==> src/rtl/mole_round_if.sv <==
// Game-side bundle of the whack-a-mole sequencer: start/button inputs
// and the mole, score and status outputs seen by the LED/score logic.
interface mole_round_if;
    logic       start;
    logic [7:0] btn;
    logic [7:0] mole;
    logic [7:0] score;
    logic [4:0] round_num;
    logic       hit_pulse;
    logic       miss_pulse;
    logic       busy;
    logic       done;

    modport master (
        output start, btn,
        input  mole, score, round_num, hit_pulse, miss_pulse, busy, done
    );

    modport slave (
        input  start, btn,
        output mole, score, round_num, hit_pulse, miss_pulse, busy, done
    );
endinterface

==> src/rtl/mole_round_scheduler.sv <==
// Whack-a-mole round sequencer: dark gap, pseudo-random lit mole with a
// shrinking window, hit/miss judgement, score and round bookkeeping.
module mole_round_scheduler #(
    parameter int unsigned N_ROUNDS  = 16,
    parameter int unsigned WIN_INIT  = 50000,
    parameter int unsigned WIN_STEP  = 2000,
    parameter int unsigned WIN_MIN   = 10000,
    parameter int unsigned GAP_CYC   = 20000,
    parameter logic [7:0]  LFSR_SEED = 8'hA5
) (
    input  logic           clk,
    input  logic           rst,
    mole_round_if.slave    bus
);
    localparam logic [15:0] WIN_INIT_C = 16'(WIN_INIT);
    localparam logic [15:0] WIN_STEP_C = 16'(WIN_STEP);
    localparam logic [15:0] WIN_MIN_C  = 16'(WIN_MIN);
    localparam logic [15:0] GAP_LOAD_C = 16'(GAP_CYC - 1);
    localparam logic [4:0]  ROUNDS_C   = 5'(N_ROUNDS);

    typedef enum logic [2:0] {
        ST_IDLE  = 3'd0,
        ST_GAP   = 3'd1,
        ST_SHOW  = 3'd2,
        ST_JUDGE = 3'd3,
        ST_DONE  = 3'd4
    } state_t;

    // Fibonacci step for x^8+x^6+x^5+x^4+1 (feedback from bits 7,5,4,3).
    function automatic logic [7:0] lfsr_step(input logic [7:0] cur);
        return {cur[6:0], cur[7] ^ cur[5] ^ cur[4] ^ cur[3]};
    endfunction

    state_t      state_r;
    logic [7:0]  lfsr_r;
    logic [7:0]  btn_q_r;
    logic [15:0] cnt_r;
    logic [15:0] window_r;
    logic [2:0]  prev_idx_r;
    logic        prev_valid_r;
    logic [7:0]  mole_r;
    logic [7:0]  score_r;
    logic [4:0]  round_r;
    logic        hit_r;
    logic        miss_r;
    logic        busy_r;
    logic        done_r;

    logic [7:0]  press_s;
    logic        wrong_s;
    logic        right_s;
    logic [2:0]  idx_s;
    logic [15:0] win_next_s;
    logic [7:0]  score_next_s;

    // Rising-edge press detection and classification against the lit mole.
    always_comb begin
        press_s = bus.btn & ~btn_q_r;
        wrong_s = |(press_s & ~mole_r);
        right_s = |(press_s & mole_r);
    end

    // Mole choice: never light the same hole twice in a row within a game.
    always_comb begin
        idx_s = lfsr_r[2:0];
        if (prev_valid_r && (lfsr_r[2:0] == prev_idx_r)) begin
            idx_s = lfsr_r[2:0] + 3'd1;
        end else begin
            idx_s = lfsr_r[2:0];
        end
    end

    // Post-hit window shrink with floor (compare first so it cannot wrap) and saturating score.
    always_comb begin
        win_next_s   = WIN_MIN_C;
        score_next_s = score_r;
        if ({1'b0, window_r} >= ({1'b0, WIN_MIN_C} + {1'b0, WIN_STEP_C})) begin
            win_next_s = window_r - WIN_STEP_C;
        end else begin
            win_next_s = WIN_MIN_C;
        end
        if (score_r == 8'hFF) begin
            score_next_s = score_r;
        end else begin
            score_next_s = score_r + 8'd1;
        end
    end

    // Game FSM with all outputs registered; LFSR and button history run every cycle.
    always_ff @(posedge clk) begin
        if (rst) begin
            state_r      <= ST_IDLE;
            lfsr_r       <= LFSR_SEED;
            btn_q_r      <= 8'hFF;
            cnt_r        <= 16'd0;
            window_r     <= WIN_INIT_C;
            prev_idx_r   <= 3'd0;
            prev_valid_r <= 1'b0;
            mole_r       <= 8'd0;
            score_r      <= 8'd0;
            round_r      <= 5'd0;
            hit_r        <= 1'b0;
            miss_r       <= 1'b0;
            busy_r       <= 1'b0;
            done_r       <= 1'b0;
        end else begin
            lfsr_r  <= lfsr_step(lfsr_r);
            btn_q_r <= bus.btn;
            hit_r   <= 1'b0;
            miss_r  <= 1'b0;
            case (state_r)
                ST_IDLE, ST_DONE: begin
                    if (bus.start) begin
                        state_r      <= ST_GAP;
                        cnt_r        <= GAP_LOAD_C;
                        score_r      <= 8'd0;
                        round_r      <= 5'd0;
                        window_r     <= WIN_INIT_C;
                        prev_valid_r <= 1'b0;
                        busy_r       <= 1'b1;
                        done_r       <= 1'b0;
                    end
                end
                ST_GAP: begin
                    if (cnt_r == 16'd0) begin
                        state_r      <= ST_SHOW;
                        mole_r       <= 8'd1 << idx_s;
                        prev_idx_r   <= idx_s;
                        prev_valid_r <= 1'b1;
                        cnt_r        <= window_r - 16'd1;
                    end else begin
                        cnt_r <= cnt_r - 16'd1;
                    end
                end
                ST_SHOW: begin
                    if (wrong_s || right_s || (cnt_r == 16'd0)) begin
                        state_r <= ST_JUDGE;
                        mole_r  <= 8'd0;
                        round_r <= round_r + 5'd1;
                        if (right_s && !wrong_s) begin
                            hit_r    <= 1'b1;
                            score_r  <= score_next_s;
                            window_r <= win_next_s;
                        end else begin
                            miss_r <= 1'b1;
                        end
                    end else begin
                        cnt_r <= cnt_r - 16'd1;
                    end
                end
                ST_JUDGE: begin
                    if (round_r == ROUNDS_C) begin
                        state_r <= ST_DONE;
                        busy_r  <= 1'b0;
                        done_r  <= 1'b1;
                    end else begin
                        state_r <= ST_GAP;
                        cnt_r   <= GAP_LOAD_C;
                    end
                end
                default: begin
                    state_r <= ST_IDLE;
                    mole_r  <= 8'd0;
                    busy_r  <= 1'b0;
                    done_r  <= 1'b0;
                end
            endcase
        end
    end

    assign bus.mole       = mole_r;
    assign bus.score      = score_r;
    assign bus.round_num  = round_r;
    assign bus.hit_pulse  = hit_r;
    assign bus.miss_pulse = miss_r;
    assign bus.busy       = busy_r;
    assign bus.done       = done_r;

endmodule
==> src/flat_wrapper.sv <==
// flat-port wrapper written by rule: the top's interface ports become plain ports
module mole_round_scheduler_flat 
#(
    parameter int unsigned N_ROUNDS  = 16,
    parameter int unsigned WIN_INIT  = 50000,
    parameter int unsigned WIN_STEP  = 2000,
    parameter int unsigned WIN_MIN   = 10000,
    parameter int unsigned GAP_CYC   = 20000,
    parameter logic [7:0]  LFSR_SEED = 8'hA5
)
  (clk, rst, bus_start, bus_btn, bus_mole, bus_score, bus_round_num, bus_hit_pulse, bus_miss_pulse, bus_busy, bus_done);
  mole_round_if bus_i ();
  input  logic clk;
  input  logic rst;
  input wire logic [$bits(bus_i.start)-1:0] bus_start;
  input wire logic [$bits(bus_i.btn)-1:0] bus_btn;
  output wire logic [$bits(bus_i.mole)-1:0] bus_mole;
  output wire logic [$bits(bus_i.score)-1:0] bus_score;
  output wire logic [$bits(bus_i.round_num)-1:0] bus_round_num;
  output wire logic [$bits(bus_i.hit_pulse)-1:0] bus_hit_pulse;
  output wire logic [$bits(bus_i.miss_pulse)-1:0] bus_miss_pulse;
  output wire logic [$bits(bus_i.busy)-1:0] bus_busy;
  output wire logic [$bits(bus_i.done)-1:0] bus_done;
  assign bus_i.start = bus_start;
  assign bus_i.btn = bus_btn;
  assign bus_mole = bus_i.mole;
  assign bus_score = bus_i.score;
  assign bus_round_num = bus_i.round_num;
  assign bus_hit_pulse = bus_i.hit_pulse;
  assign bus_miss_pulse = bus_i.miss_pulse;
  assign bus_busy = bus_i.busy;
  assign bus_done = bus_i.done;
  mole_round_scheduler #(.N_ROUNDS(N_ROUNDS), .WIN_INIT(WIN_INIT), .WIN_STEP(WIN_STEP), .WIN_MIN(WIN_MIN), .GAP_CYC(GAP_CYC), .LFSR_SEED(LFSR_SEED)) u_core (.clk(clk), .rst(rst), .bus(bus_i));
endmodule
==> config.mk <==
export PLATFORM = asap7
export DESIGN_NAME = mole_round_scheduler_flat
export DESIGN_NICKNAME = d
export VERILOG_FILES = /design/src/rtl/mole_round_if.sv /design/src/rtl/mole_round_scheduler.sv /design/src/flat_wrapper.sv
export SDC_FILE = /design/constraint.sdc
export NUM_CORES = 1
export LEC_CHECK = 0
export ABC_AREA = 0
export BUFFER_PORTS_ARGS = -buffer_cell BUFx2_ASAP7_75t_R
export CAP_MARGIN = 30
export CORE_UTILIZATION = 30
export CORNER = BC
export CTS_CLUSTER_SIZE = 16
export DETAILED_ROUTE_END_ITERATION = 10
export GPL_ROUTABILITY_DRIVEN = 0
export GPL_TIMING_DRIVEN = 0
export HOLD_SLACK_MARGIN = 12.0
export PLACE_DENSITY_LB_ADDON = 0.3
export SLEW_MARGIN = 20
export SYNTH_ARGS = -nofsm -noshare
export SYNTH_HDL_FRONTEND = slang
export SYNTH_SLANG_ARGS = --single-unit
==> constraint.sdc <==
# times in ps, capacitances in fF
create_clock -name clk -period 600 [get_ports clk]
set_input_delay 90 -clock clk [delete_from_list [all_inputs] [get_ports clk]]
set_output_delay 90 -clock clk [all_outputs]
set_load 2 [all_outputs]
==> run metrics, run 1 <==
largest net degree at the start of global routing=15; Final Non-Filler Cells=649; Final Max Tran Viols=0; CTS Hold Bufs=0; number of global-route vias before repair=4,186; # H-tree levels=3; Rows=53; synthesis-stage register bit count=76; crit path capture type=flip-flop; Pwr per Cell Area=11,900 nW/um^2; first-pass GRT wire length=2130 um; Multi-input gate area=36.5 um^2; Fin. Hold Viols=0; Netlist cell types=32; Ys Warns=1; Synth top cells by count=DFFHQNx1 (76), INVx1 (43), NOR2x1 (37), AO21x1 (33), OA21x2 (33); post-CTS sizing=0; starting DRC count in detailed routing=114; fillers=952; register area share after synthesis=35.4%; FMAX=3.59 GHz; Post-Syn Instances=492; top cells by area, synth=DFFHQNx1 (35%), OA21x2 (5.4%), NOR2x1 (5.2%), AO21x1 (4.6%), NAND2x1 (4.1%); fin crit period=279 ps; endpoints failing setup=0; gr usage total=6.28%; top-count cell post-synth=DFFHQNx1; core area=206 um^2; die width=16.4 um; total power draw=842 uW; Worst Path Arrival=326 ps; ys flop type=DFFHQNx1; clk buf depth=2; slew margin rel.=82.9%; DRC errors left=0; worst setup path class=in -> reg; Worst Path Required=647 ps; Worst-Skew Late Latency=49 ps; Worst Tran Pin Value=54.7 ps; flip-flop and latch area=22.2 um^2; share of cells above drive strength 1=35.9%; grt ovf=0; Peak VDD IR=3930 uV; Synth top area share=35.4%; outcome=finished, final reports clean; Synth Cell Area=62.6 um^2; routed wire length=1360 um; worst hold margin=31.1 ps; startpoint types=input port; IO Count=36; synthesis-to-layout area growth=13.3%; asr flop ratio synth=0%; Post-Syn Area per Cell=0.127 um^2; clock slew at reported path FFs=21 ps; Detail Placement HPWL=1010 um; setup TNS=0 ps; Post-Synthesis Net Count=503; Inst Count DP=633; Final ANT Viol Nets=0; RSZ-0062 raised after global routing=no; clk_skew=3.54 ps; Final Cycle Share=46.5%; Avg Vias per Cell=7.11; CTS tree=built; chip height=16.4 um; ant diodes=0; Routed wire per std cell=2.09 um; worst-path fanout max=8; CTS Sinks=76; post-CTS setup buffers=0; final net count=549; Lkg Pwr=45.9 nW; initial core utilization=30.4%; IO Port Bufs=35; drt first pass iters=3; cell taking the most area after synthesis=DFFHQNx1; Die Footprint=271 um^2; Max Cap Viol=0; Hold Crit Class=reg -> reg; clock buffer count from CTS=9; CTS root buf=BUFx4; via count=4,612
==> worst paths after layout <==
kind / startpoint / depth (start not counted) / slack, ps / to
worst min-delay path: u_core.lfsr_r[6] / 1 / 31 / u_core.lfsr_r[7]
worst max register to register: u_core.bus.mole[6] / 9 / 327 / u_core.cnt_r[2]
worst min register to register: u_core.lfsr_r[6] / 1 / 31 / u_core.lfsr_r[7]
worst max-delay path: bus_btn[1] / 10 / 321 / u_core.cnt_r[2]
==> sequential cells by signal (all words and copies together), names as in the netlist, 5 cells and up <==
| signal | cells |
|---|---|
| u_core.lfsr_r | 8 |
| u_core.cnt_r | 16 |
| u_core.bus.round_num | 5 |
| u_core.btn_q_r | 8 |
| u_core.window_r | 12 |
| u_core.bus.score | 8 |
| u_core.bus.mole | 8 |
==> layer usage <==
metal / routed length, um / share of wire, % / GRT usage [%]
M4: 98 / 7.2 / 2.00
M7: 0 / 0 / 0
M3: 638 / 47 / 12.0
M5: 27 / 2.0 / 1.37
M2: 591 / 44 / 15.2
M6: 0 / 0 / 0
==> through the flow <==
stage / instance area [um^2] / util [%] / worst slack (ps)
after detailed placement: 68.3 / 33.1 / 265
after CTS: 71.0 / 34.4 / 323
after global routing: 71.0 / 34.4 / 319
after global placement: 68.3 / 33.1 / 265
final: 71.0 / 34.4 / 321
after floorplan: 62.6 / - / 291
==> layout make-up <==
type	count	share of cell area (%)
plain buffers	27	3.00
well taps	106	4.36
multi-input cells	346	51.4
clock buffers	13	3.02
inverters	43	2.65
clock inverters	3	0.760
repair buffers	35	3.60
flip-flops and latches	76	31.2
==> worst max-delay path, cell delays in order <==
cell	delay [ps]
BUFx2	12
AO33x2	34
OR4x1	26
OR5x1	40
OR2x2	20
BUFx6f	15
OA21x2	18
BUFx6f	14
OR4x1	26
OA211x2	26
==> where the power goes <==
part           leakage [nW]  switching, mW  internal, mW
Sequential             11.9         0.0256         0.238
Combinational          31.8          0.217         0.184
Clock                  2.19         0.0778        0.0996
==> kinds of logic (layout without fill, tap and decap cells) <==
group	Yosys count	after routing	synth area share, %
xor+xnor	28	28	7.17
flops	76	76	35.4
buf+inv	70	121	6.40
compound gates	130	130	23.0
simple gates	188	188	28.0
==> placed cells by master (no fill, tap or decap), drive strengths merged, types with 14 or more instances in the layout <==
cell,count
AND2,16
AND3,25
AND4,21
AO21,33
AOI21,14
BUF,75
DFFHQN,76
INV,45
NAND2,29
NOR2,37
OA21,33
OR2,21
OR3,18
XOR2,15
No activity file was read; power rests on OpenSTA's default activity.
==> inputs of run 2 (changes only) <==
Settings changed: ABC_AREA 0 to 1.
Clock period 600 ps to 230 ps, I/O delays scaled along.
==> run metrics, run 2 <==
Worst Path Required=267 ps (-380 ps); CTS root buf=BUFx4; max FFs per register=16 (unchanged); Worst Path Arrival=263 ps (-63 ps); Clock power frac=15.1% (-6.0 points); clock slew at reported path FFs=19 ps (about the same); core area=255 um^2 (+24%); Synth Cell Area=77.8 um^2 (+24%); clock buffer count from CTS=9 (unchanged); share of cells above drive strength 1=31.2% (-4.7 points); M4 Routed Length=76 um (-22%); wire length on M2=725 um (+23%); switching power=1.23 mW (+280%); Max Cap Viol=0 (unchanged); chip height=18.1 um (+10%); switching share of power=44.5% (+6.5 points); top-count cell post-synth=NAND2x1; Peak VDD IR=7190 uV (+83%); Hold Crit Class=in -> reg; Worst Tran Pin Value=91.0 ps (+36.3 ps); FMAX=4.43 GHz; gr usage total=5.88% (-0.40 points); Avg Vias per Cell=6.32 (-11%); Final Cycle Share=98.2%; top sig layer=M5; most frequent cells in the layout=NAND2x1 (108), NOR2x1 (76), DFFHQNx1 (68); drt first pass iters=3 (unchanged); Worst-Skew Late Latency=49 ps (about the same); starting DRC count in detailed routing=101 (-11%); startpoint types=flip-flop; CTS tree=built; slew margin rel.=71.6% (-11 points); clk buf depth=2 (unchanged); worst setup path class=reg -> reg; register share of total power=26.1% (-5.2 points); # H-tree levels=3 (unchanged); crit path capture type=flip-flop; Final Cell Area=92.3 um^2 (+30%); largest register by flop count=u_core.cnt_r; Die Footprint=328 um^2 (+21%); number of global-route vias before repair=5,025 (+20%); Cell Area, Placed=83.7 um^2 (+23%); Ys Warns=1 (unchanged); Synth top cells by count=NAND2x1 (115), NOR2x1 (79), DFFHQNx1 (76), INVx1 (68), AOI21x1 (56); routed wire length=1590 um (+17%); ant diodes=0 (unchanged); final net count=756 (+38%); RSZ-0062 raised after global routing=yes; crit-path cells=BUFx3 -> NOR2x1 -> NOR2x1 -> NAND2x1 -> NOR2x1 -> NAND2x1 -> OAI21x1 -> NAND2x2 -> INVx6 -> BUFx6f -> NAND2x1 -> AOI21x1; largest net degree at the start of global routing=13 (-2); asr flop ratio synth=0% (unchanged); clk_skew=3.29 ps (-0.249 ps); Post-Syn Area per Cell=0.121 um^2 (-4.7%); Regs by FF count=u_core.cnt_r: 16 flops, u_core.window_r: 12 flops; die width=18.1 um (+10%); Post-Syn Instances=641 (+30%); initial core utilization=30.4% (+0.076 points); M3 wire len=764 um (+20%); grt ovf=0 (unchanged); worst hold margin=14.3 ps (-16.8 ps); worst-path fanout max=6 (-2); combinational cell fraction of total power=58.8% (+11 points); Fin. Hold Viols=0 (unchanged); DRC errors left=0 (unchanged); top cells by area, synth=DFFHQNx1 (29%), NAND2x1 (13%), NOR2x1 (8.9%), AOI21x1 (8.4%), OAI21x1 (7.5%); Routed wire per std cell=1.83 um (-12%); register area share after synthesis=28.5% (-6.9 points); cell taking the most area after synthesis=DFFHQNx1; Pwr per Cell Area=29,800 nW/um^2 (+150%); fin crit period=226 ps; IO Count=36 (unchanged); Post-Synthesis Net Count=652 (+30%); Worst path slowest cell=DFFHQNx2; cell family with most CP delay=simple AND/OR/NAND/NOR gates; setup TNS=0 ps (unchanged); synthesis-to-layout area growth=18.7%; first-pass GRT wire length=2460 um (+15%); ys flop type=DFFHQNx1; CP bufs+invs=3 (unchanged); Final ANT Viol Nets=0 (unchanged); Final Max Tran Viols=0 (unchanged); Lkg Pwr=60.5 nW (+32%); Rows=59 (+11%); CTS Sinks=76 (unchanged); Worst path max stage delay=48 ps (+8 ps); post-layout util=36.1% (+1.7 points); synthesis-stage register bit count=76 (unchanged); IO Port Bufs=34 (-2.9%); via count=5,483 (+19%); commonest non-fill, non-tap cell in the layout=NAND2x1; endpoints failing setup=0 (unchanged); Detail Placement HPWL=1180 um (+17%); Synth top area share=28.5% (-6.9 points); Netlist cell types=30 (-6.3%); Int Pwr=1.53 mW (+190%); outcome=finished, final reports clean
[run 2: stage by stage]
stage	cells	power, mW	setup slack (ps)
2_1_floorplan	641	1.98	-0.112
3_3_place_gp	793	2.14	-30.8
3_5_place_dp	793	2.14	-30.8
4_1_cts	837	2.63	0.871
5_1_grt	867	2.85	-4.35
6_report	867	2.75	4.08
[run 2: power by group through the flow]
stage                     clock [mW]  combinational [mW]  sequential (mW)
after floorplan                    0                1.25            0.737
after global placement             0                1.39            0.746
after detailed placement           0                1.39            0.745
after CTS                      0.421                1.48            0.721
after global routing           0.436                1.69            0.724
final                          0.415                1.62            0.719
[run 2: what timing repair did]
item	in CTS	in global routing
pin swaps	9	18
hold buffers	9	2
cloned	0	2
setup buffers	20	26
endpoints found under the setup margin	44	37
endpoints found under the hold margin	12	2
resized for setup	15	17
[run 2: worst reg2reg max path: stages (launching register included)]
cell	delay, ps
DFFHQNx2	48
BUFx3	17
NOR2x1	9
NOR2x1	10
NAND2x1	8
NOR2x1	17
NAND2x1	15
OAI21x1	21
NAND2x2	21
INVx6	13
BUFx6f	17
NAND2x1	8
AOI21x1	9
[run 2: area by class of cell]
class | instances | area [um^2]
buffer | 22 | 2.35
clock inverter | 1 | 0.102
multi-input combinational | 465 | 50.5
sequential | 76 | 22.3
tap | 118 | 3.44
fill | 1323 | 163
inverter | 78 | 3.66
clock buffer | 14 | 2.01
timing repair buffer | 93 | 7.92
[run 2: kinds of logic (layout without fill, tap and decap cells)]
logic type	after synthesis	after routing	synth area share, %
AO/OA/AOI/OAI	158	158	23.0
XOR/XNOR	25	25	5.16
buffers and inverters	100	208	7.44
flip-flops	76	76	28.5
AND/OR/NAND/NOR	282	282	35.9
[run 2: final timing paths]
| check | startpoint | endpoint | slack (ps) | cells after the start |
|---|---|---|---|---|
| worst max-delay path | u_core.bus.mole[4] | u_core.cnt_r[11] | 4 | 12 |
| worst max register to register | u_core.bus.mole[4] | u_core.cnt_r[11] | 4 | 12 |
| worst min register to register | u_core.lfsr_r[6] | u_core.lfsr_r[7] | 31 | 1 |
| worst min-delay path | bus_btn[3] | u_core.btn_q_r[3] | 14 | 3 |
[run 2: metal layers]
| metal | vias to the layer above | track usage, % |
|---|---|---|
| M7 | - | 0 |
| M6 | 0 | 0 |
| M5 | 0 | 1.08 |
| M4 | 29 | 1.41 |
| M3 | 163 | 11.6 |
| M2 | 3032 | 14.5 |
| M1 | 2259 | - |
==> inputs of run 3 (changes only) <==
Settings changed: CORE_UTILIZATION 30 to 56.
==> run metrics, run 3 (same netlist as run 2, synthesis figures left out) <==
Hold Crit Class=in -> reg; clk buf depth=2 (unchanged); outcome=finished, final reports clean; crit-path cells=BUFx3 -> NOR2x1 -> NOR2x1 -> NAND2x1 -> NOR2x1 -> NAND2x1 -> OAI21x1 -> BUFx3 -> BUFx3 -> NAND3x1 -> NOR2x1 -> NOR2x1; drt first pass iters=4 (+1); Routed wire per std cell=1.77 um (-3.3%); IO Count=36 (unchanged); IO Port Bufs=34 (unchanged); crit path capture type=flip-flop; fin crit period=226 ps (-0.138 ps); Regs by FF count=u_core.cnt_r: 16 flops, u_core.window_r: 12 flops; total power draw=2.71 mW (-1.6%); Final Cell Area=90.9 um^2 (-1.5%); Setup WS pre-CTS=-26.1 ps (+4.67 ps); clock slew at reported path FFs=17 ps (-2 ps); CP bufs+invs=3 (unchanged); wire length on M2=584 um (-19%); Avg Vias per Cell=6.66 (+5.4%); die width=13.8 um (-24%); M3 wire len=762 um (-0.26%); Worst-Skew Late Latency=47 ps (-2 ps); final net count=758 (+0.26%); Peak VDD IR=7780 uV (+8.2%); gr usage total=9.55% (+3.7 points); Final ANT Viol Nets=0 (unchanged); clk_skew=2.87 ps (-0.420 ps); via count=5,577 (+1.7%); Fin. Hold Viols=0 (unchanged); fillers=687 (-48%); Lkg Pwr=59.7 nW (-1.3%); setup ws final=4.22 ps (+0.138 ps); CTS root buf=BUFx4; Worst Tran Pin Value=85.7 ps (-5.27 ps); FMAX=4.43 GHz (about the same); routed wire length=1480 um (-6.7%); initial core utilization=57.2% (+27 points); number of global-route vias before repair=5,156 (+2.6%); max FFs per register=16 (unchanged); synthesis-to-layout area growth=16.9%; clock buffer count from CTS=9 (unchanged); endpoints failing setup=0 (unchanged); largest net degree at the start of global routing=12 (-1); worst setup path class=reg -> reg; core area=136 um^2 (-47%); share of cells above drive strength 1=31.3% (+0.050 points); Worst path slowest cell=DFFHQNx2; chip height=13.8 um (-24%); Final Max Tran Viols=0 (unchanged); Worst Path Required=268 ps (about the same); DRC errors left=0 (unchanged); starting DRC count in detailed routing=63 (-38%); largest register by flop count=u_core.cnt_r; Rows=43 (-27%); # H-tree levels=3 (unchanged); CTS Sinks=76 (unchanged); Die Footprint=190 um^2 (-42%); cell family with most CP delay=simple AND/OR/NAND/NOR gates; setup TNS=0 ps (unchanged); worst-path fanout max=6 (unchanged); commonest non-fill, non-tap cell in the layout=NAND2x1; worst hold margin=16.9 ps (+2.62 ps); Detail Placement HPWL=1100 um (-6.3%); most frequent cells in the layout=NAND2x1 (109), NOR2x1 (76), DFFHQNx1 (68); RSZ-0062 raised after global routing=yes; first-pass GRT wire length=2370 um (-3.7%); cell mode on critical path=NOR2x1; CTS tree=built; slew margin rel.=73.2% (+1.6 points); Final Cycle Share=98.2% (about the same); Cell Area, Placed=82.7 um^2 (-1.1%); grt ovf=0 (unchanged); startpoint types=flip-flop; Max Cap Viol=0 (unchanged); ant diodes=0 (unchanged); top sig layer=M5; Worst path max stage delay=51 ps (+2 ps); M4 Routed Length=100 um (+32%); Pwr per Cell Area=29,800 nW/um^2 (about the same); Worst Path Arrival=264 ps (about the same)
[run 3: area by class of cell]
cell class / instances / area, um^2 / area share [%]
clock buffer: 15 / 1.84 / 2.02
buffer: 22 / 2.32 / 2.55
timing repair buffer: 95 / 7.92 / 8.71
multi-input combinational: 465 / 50.3 / 55.4
tap: 86 / 2.51 / 2.76
sequential: 76 / 22.3 / 24.5
inverter: 78 / 3.67 / 4.04
[run 3: worst paths after layout]
check        slack, ps               start  cells past startpoint                end
max                  4  u_core.bus.mole[5]                     12   u_core.cnt_r[15]
min                 17          bus_btn[7]                      3  u_core.btn_q_r[7]
min reg2reg         32    u_core.lfsr_r[6]                      1   u_core.lfsr_r[7]
max reg2reg          4  u_core.bus.mole[5]                     12   u_core.cnt_r[15]
[run 3: layer usage]
metal	track usage (%)	vias to the layer above
M5	2.64	0
M4	1.64	39
M2	21.6	3037
M3	20.2	237
M7	0	-
M1	-	2264
M6	0	0
[run 3: tightest hold or removal path, stage by stage]
cell and delay (ps):
BUFx2 10, BUFx2 15, OR2x2 16
[run 3: report_power, final]
part / total [mW] / switching, mW / internal (mW)
combinational: 1.62 / 0.951 / 0.667
sequential: 0.724 / 0.0834 / 0.641
clock: 0.367 / 0.170 / 0.197
[run 3: timing repair]
| action | in CTS | in global routing |
|---|---|---|
| setup buffers | 12 | 40 |
| endpoints found under the setup margin | 42 | 38 |
| hold buffers | 9 | 0 |
| gates resized for setup | 10 | 17 |
| pin swaps | 9 | 17 |
| hold endpoints to repair | 11 | 0 |
[run 3: metrics by stage]
| step | utilization [%] | std cells |
|---|---|---|
| 3_3_place_gp | 60.8 | 761 |
| 5_1_grt | 66.8 | 837 |
| 3_5_place_dp | 60.8 | 761 |
| 6_report | 66.8 | 837 |
| 2_1_floorplan | - | 641 |
| 4_1_cts | 63.7 | 797 |
